File: src/rtl/tartaruga_pkg.sv
// Shared types for the memory-port arbiter: requester IDs, grant record and
// the round-robin helpers used to pick the next requester.
package tartaruga_pkg;

    localparam int NUM_MEM_REQ = 3;

    typedef enum logic [1:0] {
        REQ_IC  = 2'd0,
        REQ_DC  = 2'd1,
        REQ_PTW = 2'd2
    } mem_req_id_e;

    typedef struct packed {
        logic        valid;
        mem_req_id_e id;
    } mem_grant_t;

    // Successor in the fixed ring IC -> DC -> PTW -> IC.
    function automatic mem_req_id_e nextReqId(input mem_req_id_e id);
        case (id)
            REQ_IC:  return REQ_DC;
            REQ_DC:  return REQ_PTW;
            default: return REQ_IC;
        endcase
    endfunction

    // First asserted requester walking the ring from 'start'.
    function automatic mem_grant_t rrPick(input logic [NUM_MEM_REQ-1:0] reqs,
                                          input mem_req_id_e start);
        mem_grant_t  pick;
        mem_req_id_e cand;
        pick.valid = 1'b0;
        pick.id    = REQ_IC;
        cand       = start;
        for (int i = 0; i < NUM_MEM_REQ; i++) begin
            if (!pick.valid && reqs[cand]) begin
                pick.valid = 1'b1;
                pick.id    = cand;
            end
            cand = nextReqId(cand);
        end
        return pick;
    endfunction

endpackage

File: src/rtl/mem_arb_id_fifo.sv
// In-order FIFO of requester IDs for requests accepted by memory but not yet
// answered. The head names the owner of the next memory response.
module mem_arb_id_fifo
    import tartaruga_pkg::*;
#(
    parameter int DEPTH = 2,
    parameter int CNT_W = $clog2(DEPTH) + 1
) (
    input  logic             i_clk,
    input  logic             i_rstn,
    input  logic             i_push,
    input  mem_req_id_e      i_id,
    input  logic             i_pop,
    output logic             o_full,
    output logic             o_empty,
    output mem_req_id_e      o_head,
    output logic [CNT_W-1:0] o_count
);

    localparam int PTR_W = (DEPTH > 1) ? $clog2(DEPTH) : 1;

    mem_req_id_e      r_mem [DEPTH];
    logic [PTR_W-1:0] r_wrPtr;
    logic [PTR_W-1:0] r_rdPtr;
    logic [CNT_W-1:0] r_count;
    logic             w_doPush;
    logic             w_doPop;

    // Pointers wrap at DEPTH; a depth of one keeps them pinned at zero.
    function automatic logic [PTR_W-1:0] ptrInc(input logic [PTR_W-1:0] p);
        if (p == PTR_W'(DEPTH - 1)) return '0;
        return p + 1'b1;
    endfunction

    assign w_doPush = i_push & ~o_full;
    assign w_doPop  = i_pop & ~o_empty;
    assign o_full   = (r_count == CNT_W'(DEPTH));
    assign o_empty  = (r_count == '0);
    assign o_head   = r_mem[r_rdPtr];
    assign o_count  = r_count;

    // Storage, pointers and occupancy; push and pop together keep the count.
    always_ff @(posedge i_clk or negedge i_rstn) begin
        if (!i_rstn) begin
            for (int i = 0; i < DEPTH; i++) begin
                r_mem[i] <= REQ_IC;
            end
            r_wrPtr <= '0;
            r_rdPtr <= '0;
            r_count <= '0;
        end else begin
            if (w_doPush) begin
                r_mem[r_wrPtr] <= i_id;
                r_wrPtr        <= ptrInc(r_wrPtr);
            end
            if (w_doPop) begin
                r_rdPtr <= ptrInc(r_rdPtr);
            end
            case ({w_doPush, w_doPop})
                2'b10:   r_count <= r_count + 1'b1;
                2'b01:   r_count <= r_count - 1'b1;
                default: r_count <= r_count;
            endcase
        end
    end

endmodule

File: src/rtl/mem_port_arbiter.sv
// Shares one memory request/response port between icache (0), dcache (1)
// and the page-table walker (2). Round-robin grant, held while memory stalls;
// responses are routed back in request order through an ID FIFO.
// Build option: define MEM_ARB_PTW_PRIO_EN to let the PTW win every unlocked
// arbitration, with round-robin kept between icache and dcache.
module mem_port_arbiter
    import tartaruga_pkg::*;
#(
    parameter int ADDR_W    = 32,
    parameter int DATA_W    = 128,
    parameter int MAX_OUTST = 2
) (
    input  logic              clk_i,
    input  logic              rstn_i,
    input  logic              ic_req_valid_i,
    input  logic [ADDR_W-1:0] ic_req_addr_i,
    output logic              ic_req_ready_o,
    output logic              ic_rsp_valid_o,
    input  logic              dc_req_valid_i,
    input  logic [ADDR_W-1:0] dc_req_addr_i,
    input  logic              dc_req_we_i,
    input  logic [DATA_W-1:0] dc_req_wdata_i,
    output logic              dc_req_ready_o,
    output logic              dc_rsp_valid_o,
    input  logic              ptw_req_valid_i,
    input  logic [ADDR_W-1:0] ptw_req_addr_i,
    output logic              ptw_req_ready_o,
    output logic              ptw_rsp_valid_o,
    output logic [DATA_W-1:0] rsp_data_o,
    output logic              mem_req_valid_o,
    output logic [ADDR_W-1:0] mem_req_addr_o,
    output logic              mem_req_we_o,
    output logic [DATA_W-1:0] mem_req_wdata_o,
    input  logic              mem_req_ready_i,
    input  logic              mem_rsp_valid_i,
    input  logic [DATA_W-1:0] mem_rsp_data_i,
    output logic              arb_busy_o,
    output logic              arb_err_o
);

    localparam int CNT_W = $clog2(MAX_OUTST) + 1;

    logic [NUM_MEM_REQ-1:0] w_reqVec;
    mem_grant_t             w_pick;
    logic                   w_grantValid;
    mem_req_id_e            w_grantId;
    logic                   w_memReqValid;
    logic                   w_push;
    logic                   w_pop;
    logic                   w_fifoFull;
    logic                   w_fifoEmpty;
    mem_req_id_e            w_headId;
    logic [CNT_W-1:0]       w_fifoCount;

    logic                   r_lockValid;
    mem_req_id_e            r_lockId;
    mem_req_id_e            r_rrPtr;
    logic                   r_err;

    assign w_reqVec = {ptw_req_valid_i, dc_req_valid_i, ic_req_valid_i};

    // Candidate winner when no grant is held.
    always_comb begin
        w_pick = '{valid: 1'b0, id: REQ_IC};
`ifdef MEM_ARB_PTW_PRIO_EN
        if (w_reqVec[REQ_PTW]) begin
            w_pick.valid = 1'b1;
            w_pick.id    = REQ_PTW;
        end else begin
            w_pick = rrPick({1'b0, w_reqVec[REQ_DC], w_reqVec[REQ_IC]}, r_rrPtr);
        end
`else
        w_pick = rrPick(w_reqVec, r_rrPtr);
`endif
    end

    // A held grant wins outright; otherwise nothing is granted once the FIFO is full.
    always_comb begin
        w_grantValid = 1'b0;
        w_grantId    = REQ_IC;
        if (r_lockValid) begin
            w_grantValid = w_reqVec[r_lockId];
            w_grantId    = r_lockId;
        end else if (!w_fifoFull) begin
            w_grantValid = w_pick.valid;
            w_grantId    = w_pick.id;
        end
    end

    assign w_memReqValid = rstn_i & w_grantValid;
    assign w_push        = w_memReqValid & mem_req_ready_i;
    assign w_pop         = rstn_i & mem_rsp_valid_i & ~w_fifoEmpty;

    // Forward the granted request; icache and PTW never write.
    always_comb begin
        mem_req_addr_o  = '0;
        mem_req_we_o    = 1'b0;
        mem_req_wdata_o = '0;
        if (w_memReqValid) begin
            case (w_grantId)
                REQ_IC:  mem_req_addr_o = ic_req_addr_i;
                REQ_DC: begin
                    mem_req_addr_o  = dc_req_addr_i;
                    mem_req_we_o    = dc_req_we_i;
                    mem_req_wdata_o = dc_req_wdata_i;
                end
                REQ_PTW: mem_req_addr_o = ptw_req_addr_i;
                default: mem_req_addr_o = '0;
            endcase
        end
    end

    assign mem_req_valid_o = w_memReqValid;
    assign ic_req_ready_o  = w_push & (w_grantId == REQ_IC);
    assign dc_req_ready_o  = w_push & (w_grantId == REQ_DC);
    assign ptw_req_ready_o = w_push & (w_grantId == REQ_PTW);

    assign ic_rsp_valid_o  = w_pop & (w_headId == REQ_IC);
    assign dc_rsp_valid_o  = w_pop & (w_headId == REQ_DC);
    assign ptw_rsp_valid_o = w_pop & (w_headId == REQ_PTW);
    assign rsp_data_o      = rstn_i ? mem_rsp_data_i : '0;

    assign arb_busy_o = (w_fifoCount != '0) | r_lockValid;
    assign arb_err_o  = r_err;

    // Grant lock, round-robin pointer and the sticky spurious-response flag.
    always_ff @(posedge clk_i or negedge rstn_i) begin
        if (!rstn_i) begin
            r_lockValid <= 1'b0;
            r_lockId    <= REQ_IC;
            r_rrPtr     <= REQ_IC;
            r_err       <= 1'b0;
        end else begin
            if (w_push) begin
                r_lockValid <= 1'b0;
                r_rrPtr     <= nextReqId(w_grantId);
            end else if (w_memReqValid) begin
                r_lockValid <= 1'b1;
                r_lockId    <= w_grantId;
            end
            if (mem_rsp_valid_i && w_fifoEmpty) begin
                r_err <= 1'b1;
            end
        end
    end

    mem_arb_id_fifo #(
        .DEPTH (MAX_OUTST),
        .CNT_W (CNT_W)
    ) u_idFifo (
        .i_clk   (clk_i),
        .i_rstn  (rstn_i),
        .i_push  (w_push),
        .i_id    (w_grantId),
        .i_pop   (w_pop),
        .o_full  (w_fifoFull),
        .o_empty (w_fifoEmpty),
        .o_head  (w_headId),
        .o_count (w_fifoCount)
    );

endmodule

File: config.mk
export PLATFORM = asap7
export DESIGN_NAME = mem_port_arbiter
export DESIGN_NICKNAME = d
export VERILOG_FILES = /design/src/rtl/tartaruga_pkg.sv /design/src/rtl/mem_arb_id_fifo.sv /design/src/rtl/mem_port_arbiter.sv
export SDC_FILE = /design/constraint.sdc
export NUM_CORES = 1
export LEC_CHECK = 0
export ABC_AREA = 0
export BUFFER_PORTS_ARGS = -buffer_cell BUFx2_ASAP7_75t_R
export CAP_MARGIN = 20
export CELL_PAD_IN_SITES_DETAIL_PLACEMENT = 1
export CELL_PAD_IN_SITES_GLOBAL_PLACEMENT = 1
export CORE_AREA = 1.5 1.5 21.1 21.3
export CORNER = BC
export DETAILED_ROUTE_END_ITERATION = 7
export DIE_AREA = 0 0 22.6 22.8
export PLACE_DENSITY_LB_ADDON = 0.1
export SYNTH_ARGS = -nofsm -noshare
export SYNTH_HDL_FRONTEND = slang
export SYNTH_SLANG_ARGS = --single-unit
export TNS_END_PERCENT = 10
File: constraint.sdc
# times in ps, capacitances in fF
create_clock -name clk_i -period 318 [get_ports clk_i]
set_input_delay 47.7 -clock clk_i [delete_from_list [all_inputs] [get_ports clk_i]]
set_output_delay 47.7 -clock clk_i [all_outputs]
set_load 10 [all_outputs]
==> summary.txt, run 1 <==
Outcome
  – Outcome: finished with violations
  – Failing checks: setup timing

GRT
  – Gr ovfl total: 0
  – GRT Util Overall: 0.09608
  – First-pass GRT wire length: 5.867 mm
  – Largest net degree at the start of global routing: 147
  – Vias in the first global route: 7797

Synthesis
  – Cells after synthesis: 551
  – Area share of the leading cell type in the synthesized netlist: 0.4476
  – Cell variety after synth: 27
  – Avg Inst Size Synth: 0.1015 µm²
  – Register area share after synthesis: 0.09494
  – Synth Cell Area: 55.90 µm²
  – Seq cells post-synth: 14
  – Post-synth top area cell: AND2x2
  – Yosys warning total: 1
  – Synth area leaders: AND2x2, DFFASRHQNx1, AO22x1

Layout
  – Synthesis-to-finish area growth: 94.68%
  – Filler cells: 2436
  – Most frequent cells in the layout: BUFx2, AND2x2, AND3x1
  – Finished Layout Cells: 1337
  – Layout cell share with drive strength beyond 1: 0.8407
  – Most common cell after layout, fill and taps aside: BUFx2
  – Antenna Cells: 0
  – Fin nets: 1554

CTS
  – Clock Tree Root: BUFx4
  – Worst-Skew Late Latency: 37 ps
  – CTS tree: done
  – CTS Sinks: 14
  – Max Root-Sink Buffers: 2
  – Hold_buf cts: 0
  – Clock buffer count from CTS: 3
  – H-tree depth: 1
  – Reg clk slew, reported paths: 14 ps

Placement
  – Post-place setup slack: 33.60 ps
  – Detailed Place HPWL: 3.924 mm
  – IO Port Bufs: 657
  – Final GP Congestion: 0.6417
  – Placed cell count: 1328

Setup path
  – Worst reg-to-reg path cell count: 6
  – R2r startpoint: r_lockId[0]
  – Flop2flop setup slack: 114 ps
  – Critical path arrival: 276 ps
  – RR Endpoint: r_rrPtr[0]
  – CP Capture Type: output pin
  – Req. time, crit path: 270 ps
  – Critical Path Start Type: register
  – Critical path class: register to output pin
  – CP max FO: 37

Drt
  – 1st-iter DRT viols: 153
  – Post-route ant nets: 0
  – Vias per cell: 5.951
  – First-pass DRT Iterations: 3
  – Wirelength per Cell: 3.289 µm
  – DRC: 0
  – Total number of vias: 7956
  – Aggregate routed wire length: 4.397 mm

STA
  – Final setup viols: 20
  – Tcrit/Tclk final: 1.019
  – Max frequency: 3087 MHz
  – Slew Limit Fails: 0
  – Post-layout minimum cycle time: 323.9 ps
  – Fin. Hold Viols: 0
  – Final setup TNS: -71.69 ps
  – Slew at the pin with the worst max-slew slack: 138.7 ps
  – Slew HR: 0.5667
  – RSZ-0062 raised after global routing: yes
  – Worst Slack Setup Final: -5.916 ps
  – Hold slack final: 10.82 ps
  – Clock skew: 1.290 ps

Floorplan
  – Initial core utilization: 0.1471
  – Num rows: 72
  – Core area: 380.0 µm²
  – Die Width: 22.60 µm
  – Die height: 22.80 µm
  – I/O pin total: 658
  – Die ar.: 515.3 µm²

Worst hold path
  – Hold Crit Class: input port to async pin

Pwr
  – LEAKAGE: 0.07818 µW
  – Power density cells: 18840 mW/mm²
  – Total Power: 2050 µW
  – VDD IR max: 4.330 mV

Flow run
  – Max_cap viols: 0
==> critical path: stages, from the launching register on <==
cell and delay [ps]:
DFFASRHQNx1 53, OAI21x1 15, AND3x1 21, OAI22x1 13
OA211x2 39, BUFx10 26, AND2x2 25, BUFx2 24
==> cell type report <==
type                       instances  area [µm²]  area share
timing repair buffer             681       51.55      0.4737
multi-input combinational        464       45.96      0.4223
sequential                        14       5.307     0.04877
tap                              144       4.199     0.03859
inverter                          16      0.7144    0.006565
tie                               14      0.6124    0.005627
clock buffer                       4      0.4811    0.004421
==> metal layers <==
layer / up-vias / track usage / wire length [µm]
M1: 3109 / - / -
M2: 3720 / 0.1571 / 1331
M3: 772 / 0.1613 / 1659
M4: 355 / 0.08815 / 796
M5: 0 / 0.07692 / 609
M6: 0 / 0 / 0
M7: - / 0 / 0
==> cell families (layout without fill, tap and decap cells) <==
| logic type | Yosys count | count (layout) | share of synthesized area |
|---|---|---|---|
| other cells | 1 | 14 | 0.0007825 |
| xor+xnor | 4 | 4 | 0.01148 |
| flops | 14 | 14 | 0.09494 |
| compound gates | 96 | 96 | 0.2076 |
| buf+inv | 72 | 701 | 0.1030 |
| simple gates | 364 | 364 | 0.5822 |
==> power by group <==
group / total, µW / switching (µW) / internal [µW]
clock network: 59.6 / 23.0 / 36.6
registers: 141 / 28.6 / 113
logic: 1850 / 1160 / 689
==> registers in the layout, summed over array words and instances, names as in the netlist <==
name              cells
u_idFifo.r_wrPtr      1
u_idFifo.o_count      2
u_idFifo.r_mem        4
r_lockId              2
r_lockValid           1
u_idFifo.r_rdPtr      1
r_rrPtr               2
arb_err_o             1
==> metrics by stage <==
stage / area, µm² / utilization
after global placement: 105.8 / 0.2785
after CTS: 106.6 / 0.2806
final: 108.8 / 0.2864
after floorplan: 56.47 / -
after detailed placement: 105.8 / 0.2785
after global routing: 108.8 / 0.2864
==> cells in the mapped netlist, drive strengths merged <==
master and number:
AOI211 1, NAND2 7, OR3 2, TIEHI 1, AND2 297, OR2 5
BUF 56, NOR2 2, AO22 33, OA31 1, AND4 4, AND3 47
AO21 8, AOI21 7, OA211 4, DFFASRHQN 14, AO32 33, INV 16
OAI22 2, XNOR2 4, OA21 5, OAI21 2
==> what timing repair did <==
item | in CTS | in global routing
setup buffers | 3 | 1
setup endpoints to repair | 92 | 115
resized for setup | 1 | 57
endpoints found under the hold margin | 0 | 0
gates cloned | 0 | 1
pin swaps | 0 | 4
==> worst max-delay path by stage <==
stage / start / endpoint / slack (ps) / cells after the start
after floorplan: r_lockValid / mem_req_addr_o[10] / 65 / 6
after global placement: u_idFifo.o_count[0] / mem_req_wdata_o[9] / 33 / 7
after global routing: r_rrPtr[0] / mem_req_wdata_o[97] / -14 / 7
final: r_rrPtr[0] / mem_req_wdata_o[99] / -6 / 7
after CTS: r_rrPtr[0] / mem_req_wdata_o[125] / 0.07 / 7
after detailed placement: ic_req_valid_i / mem_req_wdata_o[86] / 34 / 8
Power figures use the tool's default switching activity.
==> run 2: changes to the inputs <==
--- a/config.mk
+++ b/config.mk
@@ -14,7 +14,9 @@
 export CORNER = BC
 export DETAILED_ROUTE_END_ITERATION = 7
 export DIE_AREA = 0 0 22.6 22.8
+export HOLD_SLACK_MARGIN = 6.0
 export PLACE_DENSITY_LB_ADDON = 0.1
+export SETUP_SLACK_MARGIN = 2.0
 export SYNTH_ARGS = -nofsm -noshare
 export SYNTH_HDL_FRONTEND = slang
 export SYNTH_SLANG_ARGS = --single-unit
==> summary.txt, run 2 (synthesized netlist as in run 1, its figures left out) <==
Floorplan
  – Num rows: 72 (unchanged)
  – Core area: 380.0 µm² (unchanged)
  – Die ar.: 515.3 µm² (unchanged)
  – Die height: 22.80 µm (unchanged)
  – I/O pin total: 658 (unchanged)
  – Die Width: 22.60 µm (unchanged)
  – Initial core utilization: 0.1471 (unchanged)

GRT
  – First-pass GRT wire length: 5.866 mm (about the same)
  – Largest net degree at the start of global routing: 147 (unchanged)
  – GRT Util Overall: 0.09607 (about the same)
  – Gr ovfl total: 0 (unchanged)
  – Vias in the first global route: 7794 (-0.038%)

STA
  – Fin. Hold Viols: 0 (unchanged)
  – Slew HR: 0.5403 (-0.02635)
  – Post-layout minimum cycle time: 321.7 ps (-2.194 ps)
  – Slew Limit Fails: 0 (unchanged)
  – Clock skew: 1.285 ps (-0.004820 ps)
  – RSZ-0062 raised after global routing: yes
  – Worst Slack Setup Final: -3.721 ps (+2.194 ps)
  – Final setup viols: 24 (+20%)
  – Max frequency: 3108 MHz (+0.68%)
  – Slew at the pin with the worst max-slew slack: 147.1 ps (+8.433 ps)
  – Tcrit/Tclk final: 1.012 (-0.006901)

Layout
  – Most common cell after layout, fill and taps aside: BUFx2
  – Finished Layout Cells: 1336 (-0.075%)
  – Max reg flops: 4 (unchanged)
  – Most frequent cells in the layout: BUFx2, AND2x2, BUFx3
  – Antenna Cells: 0 (unchanged)
  – Most flops, register: u_idFifo.r_mem
  – Synthesis-to-finish area growth: 94.50% (about the same)
  – Fin nets: 1553 (-0.064%)
  – Layout cell share with drive strength beyond 1: 0.8414 (about the same)
  – Finished Core Util: 0.2861 (about the same)

Placement
  – Detailed Place HPWL: 3.924 mm (unchanged)
  – Final GP Congestion: 0.6417 (unchanged)
  – Placed cell count: 1328 (unchanged)
  – IO Port Bufs: 657 (unchanged)

CTS
  – Reg clk slew, reported paths: 14 ps (about the same)
  – CTS Sinks: 14 (unchanged)
  – Worst-Skew Late Latency: 37 ps (about the same)
  – Max Root-Sink Buffers: 2 (unchanged)
  – Clock buffer count from CTS: 3 (unchanged)
  – Clock Tree Root: BUFx4
  – H-tree depth: 1 (unchanged)
  – CTS tree: done
  – Hold_buf cts: 0 (unchanged)

Setup path
  – Critical path arrival: 274 ps (-2 ps)
  – CP max FO: 37 (unchanged)
  – Req. time, crit path: 270 ps (about the same)
  – CP Capture Type: output pin
  – RR Endpoint: u_idFifo.r_wrPtr
  – Worst reg-to-reg path cell count: 6 (unchanged)
  – Critical path class: register to output pin
  – CP Launch Point: r_rrPtr[0]
  – R2r startpoint: r_lockValid
  – CP endpoint: mem_req_wdata_o[99]
  – Flop2flop setup slack: 113 ps (about the same)
  – Critical Path Start Type: register

Drt
  – 1st-iter DRT viols: 129 (-16%)
  – Total number of vias: 7938 (-0.23%)
  – M3 routed WL: 1.654 mm (-0.30%)
  – Highest metal used: M5
  – DRC: 0 (unchanged)
  – Wirelength per Cell: 3.278 µm (-0.33%)
  – First-pass DRT Iterations: 2 (-1)
  – Vias per cell: 5.942 (-0.15%)
  – Wl on M2: 1.313 mm (-1.4%)
  – Post-route ant nets: 0 (unchanged)
  – Aggregate routed wire length: 4.379 mm (-0.41%)
  – M4 wire length: 806 µm (+1.3%)

Pwr
  – VDD IR max: 4.341 mV (+0.25%)
  – LEAKAGE: 0.07833 µW (+0.19%)
  – Power density cells: 18890 mW/mm² (+0.25%)

Outcome
  – Outcome: finished with violations
  – Failing checks: setup timing

Flow run
  – Max_cap viols: 0 (unchanged)

Worst hold path
  – Hold Crit Class: input port to async pin
## run 2: cell types whose count changed in the layout (fill, tap and decap cells not counted), sizes merged
| cell | change |
|---|---|
| BUF | -1 |
## run 2: timing repair
item / 4_1_cts / 5_1_grt
cloned: 0 / 0
endpoints found under the setup margin: 108 / 126
pin swaps: 0 / 2
setup buffers: 3 / 1
hold endpoints to repair: 0 / 0
gates resized for setup: 10 / 72
## run 2: how the worst min path moves through the flow
stage	start	to	depth (start not counted)
2_1_floorplan	rstn_i	arb_err_o	0
3_3_place_gp	u_idFifo.r_mem[2]	u_idFifo.r_mem[2]	1
3_5_place_dp	u_idFifo.r_mem[2]	u_idFifo.r_mem[2]	1
4_1_cts	rstn_i	u_idFifo.r_wrPtr	1
5_1_grt	rstn_i	u_idFifo.r_wrPtr	1
6_report	rstn_i	u_idFifo.r_wrPtr	1
## run 2: through the flow
step | worst slack [ps] | total power (µW) | hold slack (ps) | TNS [ps] | area, µm²
after CTS | 0.07488 | 2032 | 9.893 | 0 | 106.8
after global routing | -10.43 | 2130 | 10.56 | -372.6 | 108.7
after detailed placement | 33.60 | 1955 | 38.59 | 0 | 105.8
final | -3.721 | 2054 | 10.63 | -37.02 | 108.7
after floorplan | 65.35 | 1564 | 30.80 | 0 | 56.47
after global placement | 32.86 | 1966 | 38.81 | 0 | 105.8
## run 2: layout make-up
cell class	instances	area (µm²)
Tap cell	144	4.199
Clock buffer	4	0.4811
Inverter	16	0.7144
Multi-Input combinational cell	464	45.56
Sequential cell	14	5.307
Tie cell	14	0.6124
Timing Repair Buffer	680	51.85
Fill cell	2433	271.3
## run 2: critical path, cell delays in order (launching register included)
cell	delay (ps)
DFFASRHQNx1	53
OAI21x1	15
AND3x1	21
OAI22x1	13
OA211x2	37
BUFx6f	22
AND2x2	27
BUFx2	25
## run 2: power breakdown
| part | internal [µW] | switching [µW] | leakage (µW) |
|---|---|---|---|
| Sequential | 113 | 28.7 | 0.00171 |
| Clock | 36.6 | 23.2 | 0.000381 |
| Combinational | 695 | 1160 | 0.0762 |
| Total | 844 | 1210 | 0.0783 |
## run 2: per-layer routing
metal | global-route usage | vias up
M1 | - | 3107
M2 | 0.1571 | 3700
M3 | 0.1614 | 774
M4 | 0.08808 | 357
M5 | 0.07669 | 0
M6 | 0 | 0
M7 | 0 | -
==> run 3: changes to the inputs <==
--- a/config.mk
+++ b/config.mk
@@ -10,10 +10,10 @@
 export CAP_MARGIN = 20
 export CELL_PAD_IN_SITES_DETAIL_PLACEMENT = 1
 export CELL_PAD_IN_SITES_GLOBAL_PLACEMENT = 1
-export CORE_AREA = 1.5 1.5 21.1 21.3
+export CORE_AREA = 1.5 1.5 21 21.2
 export CORNER = BC
 export DETAILED_ROUTE_END_ITERATION = 7
-export DIE_AREA = 0 0 22.6 22.8
+export DIE_AREA = 0 0 22.5 22.7
 export HOLD_SLACK_MARGIN = 6.0
 export PLACE_DENSITY_LB_ADDON = 0.1
 export SETUP_SLACK_MARGIN = 2.0
==> constraint.sdc (replaced) <==
# times in ps, capacitances in fF
create_clock -name clk_i -period 350 [get_ports clk_i]
set_input_delay 52.5 -clock clk_i [delete_from_list [all_inputs] [get_ports clk_i]]
set_output_delay 52.5 -clock clk_i [all_outputs]
set_load 10 [all_outputs]
==> summary.txt, run 3 (synthesized netlist as in run 1, its figures left out) <==
Placement
  – Final GP Congestion: 0.5710 (-11%)
  – Detailed Place HPWL: 3.782 mm (-3.6%)
  – IO Port Bufs: 657 (unchanged)

Layout
  – Max reg flops: 4 (unchanged)
  – Fin nets: 1553 (unchanged)
  – Most flops, register: u_idFifo.r_mem
  – Layout cell share with drive strength beyond 1: 0.8406 (about the same)
  – Filler cells: 2458 (+1.0%)
  – Most common cell after layout, fill and taps aside: BUFx2
  – Area taken by multi-input logic gates: 45.49 µm² (-0.16%)
  – Synthesis-to-finish area growth: 91.63%
  – Antenna Cells: 0 (unchanged)
  – Most frequent cells in the layout: BUFx2, AND2x2, AND3x1
  – Seq. cell area: 5.307 µm² (unchanged)

Setup path
  – Critical Path Start Type: register
  – Req. time, crit path: 298 ps (+27 ps)
  – Critical path arrival: 293 ps (+19 ps)
  – CP Capture Type: output pin
  – Critical path class: register to output pin
  – CP max FO: 68 (+84%)

STA
  – Fin. Hold Viols: 0 (unchanged)
  – Max frequency: 2893 MHz
  – Slew at the pin with the worst max-slew slack: 212.6 ps (+65.50 ps)
  – Final setup TNS: 0 ps (+37.02 ps)
  – Final setup viols: 0 (-100%)
  – Clock skew: 1.209 ps (-0.07637 ps)
  – RSZ-0062 raised after global routing: no
  – Hold slack final: 16.32 ps (+5.698 ps)
  – Post-layout minimum cycle time: 345.7 ps
  – Slew HR: 0.3357 (-0.2047)
  – Slew Limit Fails: 0 (unchanged)
  – Tcrit/Tclk final: 0.9876

Floorplan
  – Num rows: 72 (unchanged)
  – I/O pin total: 658 (unchanged)
  – Initial core utilization: 0.1479 (+0.0008170)
  – Die height: 22.70 µm (-0.44%)
  – Die ar.: 510.8 µm² (-0.88%)
  – Core area: 377.9 µm² (-0.55%)
  – Die Width: 22.50 µm (-0.44%)

Drt
  – Aggregate routed wire length: 4.236 mm (-3.3%)
  – M4 wire length: 869 µm (+7.8%)
  – Wl on M2: 1.228 mm (-6.5%)
  – Vias per cell: 6.004 (+1.1%)
  – DRC: 0 (unchanged)
  – Post-route ant nets: 0 (unchanged)
  – First-pass DRT Iterations: 5 (+3)
  – Total number of vias: 8022 (+1.1%)
  – Wirelength per Cell: 3.171 µm (-3.3%)
  – 1st-iter DRT viols: 217 (+68%)
  – M3 routed WL: 1.519 mm (-8.2%)

CTS
  – Max Root-Sink Buffers: 2 (unchanged)
  – Clock Tree Root: BUFx4
  – Worst-Skew Late Latency: 37 ps (about the same)
  – H-tree depth: 1 (unchanged)
  – Reg clk slew, reported paths: 14 ps (about the same)
  – Clock buffer count from CTS: 3 (unchanged)
  – Hold_buf cts: 0 (unchanged)
  – CTS Sinks: 14 (unchanged)
  – CTS tree: done

GRT
  – Gr ovfl total: 0 (unchanged)
  – First-pass GRT wire length: 5.628 mm (-4.1%)
  – Vias in the first global route: 7786 (-0.10%)
  – GRT Util Overall: 0.09256 (-0.003513)
  – Largest net degree at the start of global routing: 116 (-21%)

Outcome
  – Outcome: completed

Pwr
  – LEAKAGE: 0.07547 µW (-3.7%)
  – Power density cells: 17190 mW/mm² (-9.0%)
  – VDD IR max: 4.029 mV (-7.2%)

Worst hold path
  – Hold Crit Class: input port to async pin

Flow run
  – Max_cap viols: 0 (unchanged)
[run 3: worst max-delay path, stage by stage (launching register included)]
cell	delay [ps]
DFFASRHQNx1	52
BUFx3	21
BUFx3	13
OA21x2	17
AND3x1	14
OA211x2	28
BUFx10	25
AND2x2	30
BUFx2	25
[run 3: final timing paths]
path | start | to | slack [ps] | cells after the start
max | u_idFifo.o_count[1] | mem_req_wdata_o[116] | 4 | 8
min | rstn_i | arb_err_o | 16 | 1
max reg2reg | r_lockId[0] | r_rrPtr[0] | 136 | 7
min reg2reg | u_idFifo.r_mem[0] | u_idFifo.r_mem[0] | 39 | 1
max in group asynchronous | rstn_i | r_lockId[1] | 285 | 2
min in group clk_i | u_idFifo.r_mem[0] | u_idFifo.r_mem[0] | 39 | 1
[run 3: per-stage QoR]
step	total power (µW)	area (µm²)	instances	setup WS, ps	util
6_report	1841	107.1	1336	4.341	0.2834
5_1_grt	1907	107.1	1336	2.550	0.2834
4_1_cts	1828	105.8	1330	3.633	0.2799
3_5_place_dp	1764	105.1	1324	43.61	0.2782
3_3_place_gp	1772	105.1	1324	46.80	0.2782
2_1_floorplan	1421	56.47	564	92.55	-
[run 3: report_power, final]
part | internal (µW) | switching, µW | leakage, µW
clock | 33.3 | 21.5 | 0.000381
combinational | 609 | 1050 | 0.0734
sequential | 102 | 29.4 | 0.00171
total | 745 | 1100 | 0.0755
[run 3: final cells by class]
type	count	area share
Clock buffer	4	0.004492
Inverter	16	0.006669
Multi-Input combinational cell	464	0.4247
Sequential cell	14	0.04954
Tap cell	144	0.03920
Tie cell	14	0.005717
Timing Repair Buffer	680	0.4697
[run 3: repair_timing]
action | CTS | global route
pin swaps | 0 | 1
setup endpoints to repair | 12 | 105
setup buffers | 2 | 6
gates resized for setup | 0 | 16
[run 3: per-layer routing]
layer,track usage,vias to the layer above
M1,-,3107
M2,0.1523,3720
M3,0.1520,818
M4,0.09372,371
M5,0.06863,4
M6,0,2
M7,0,-
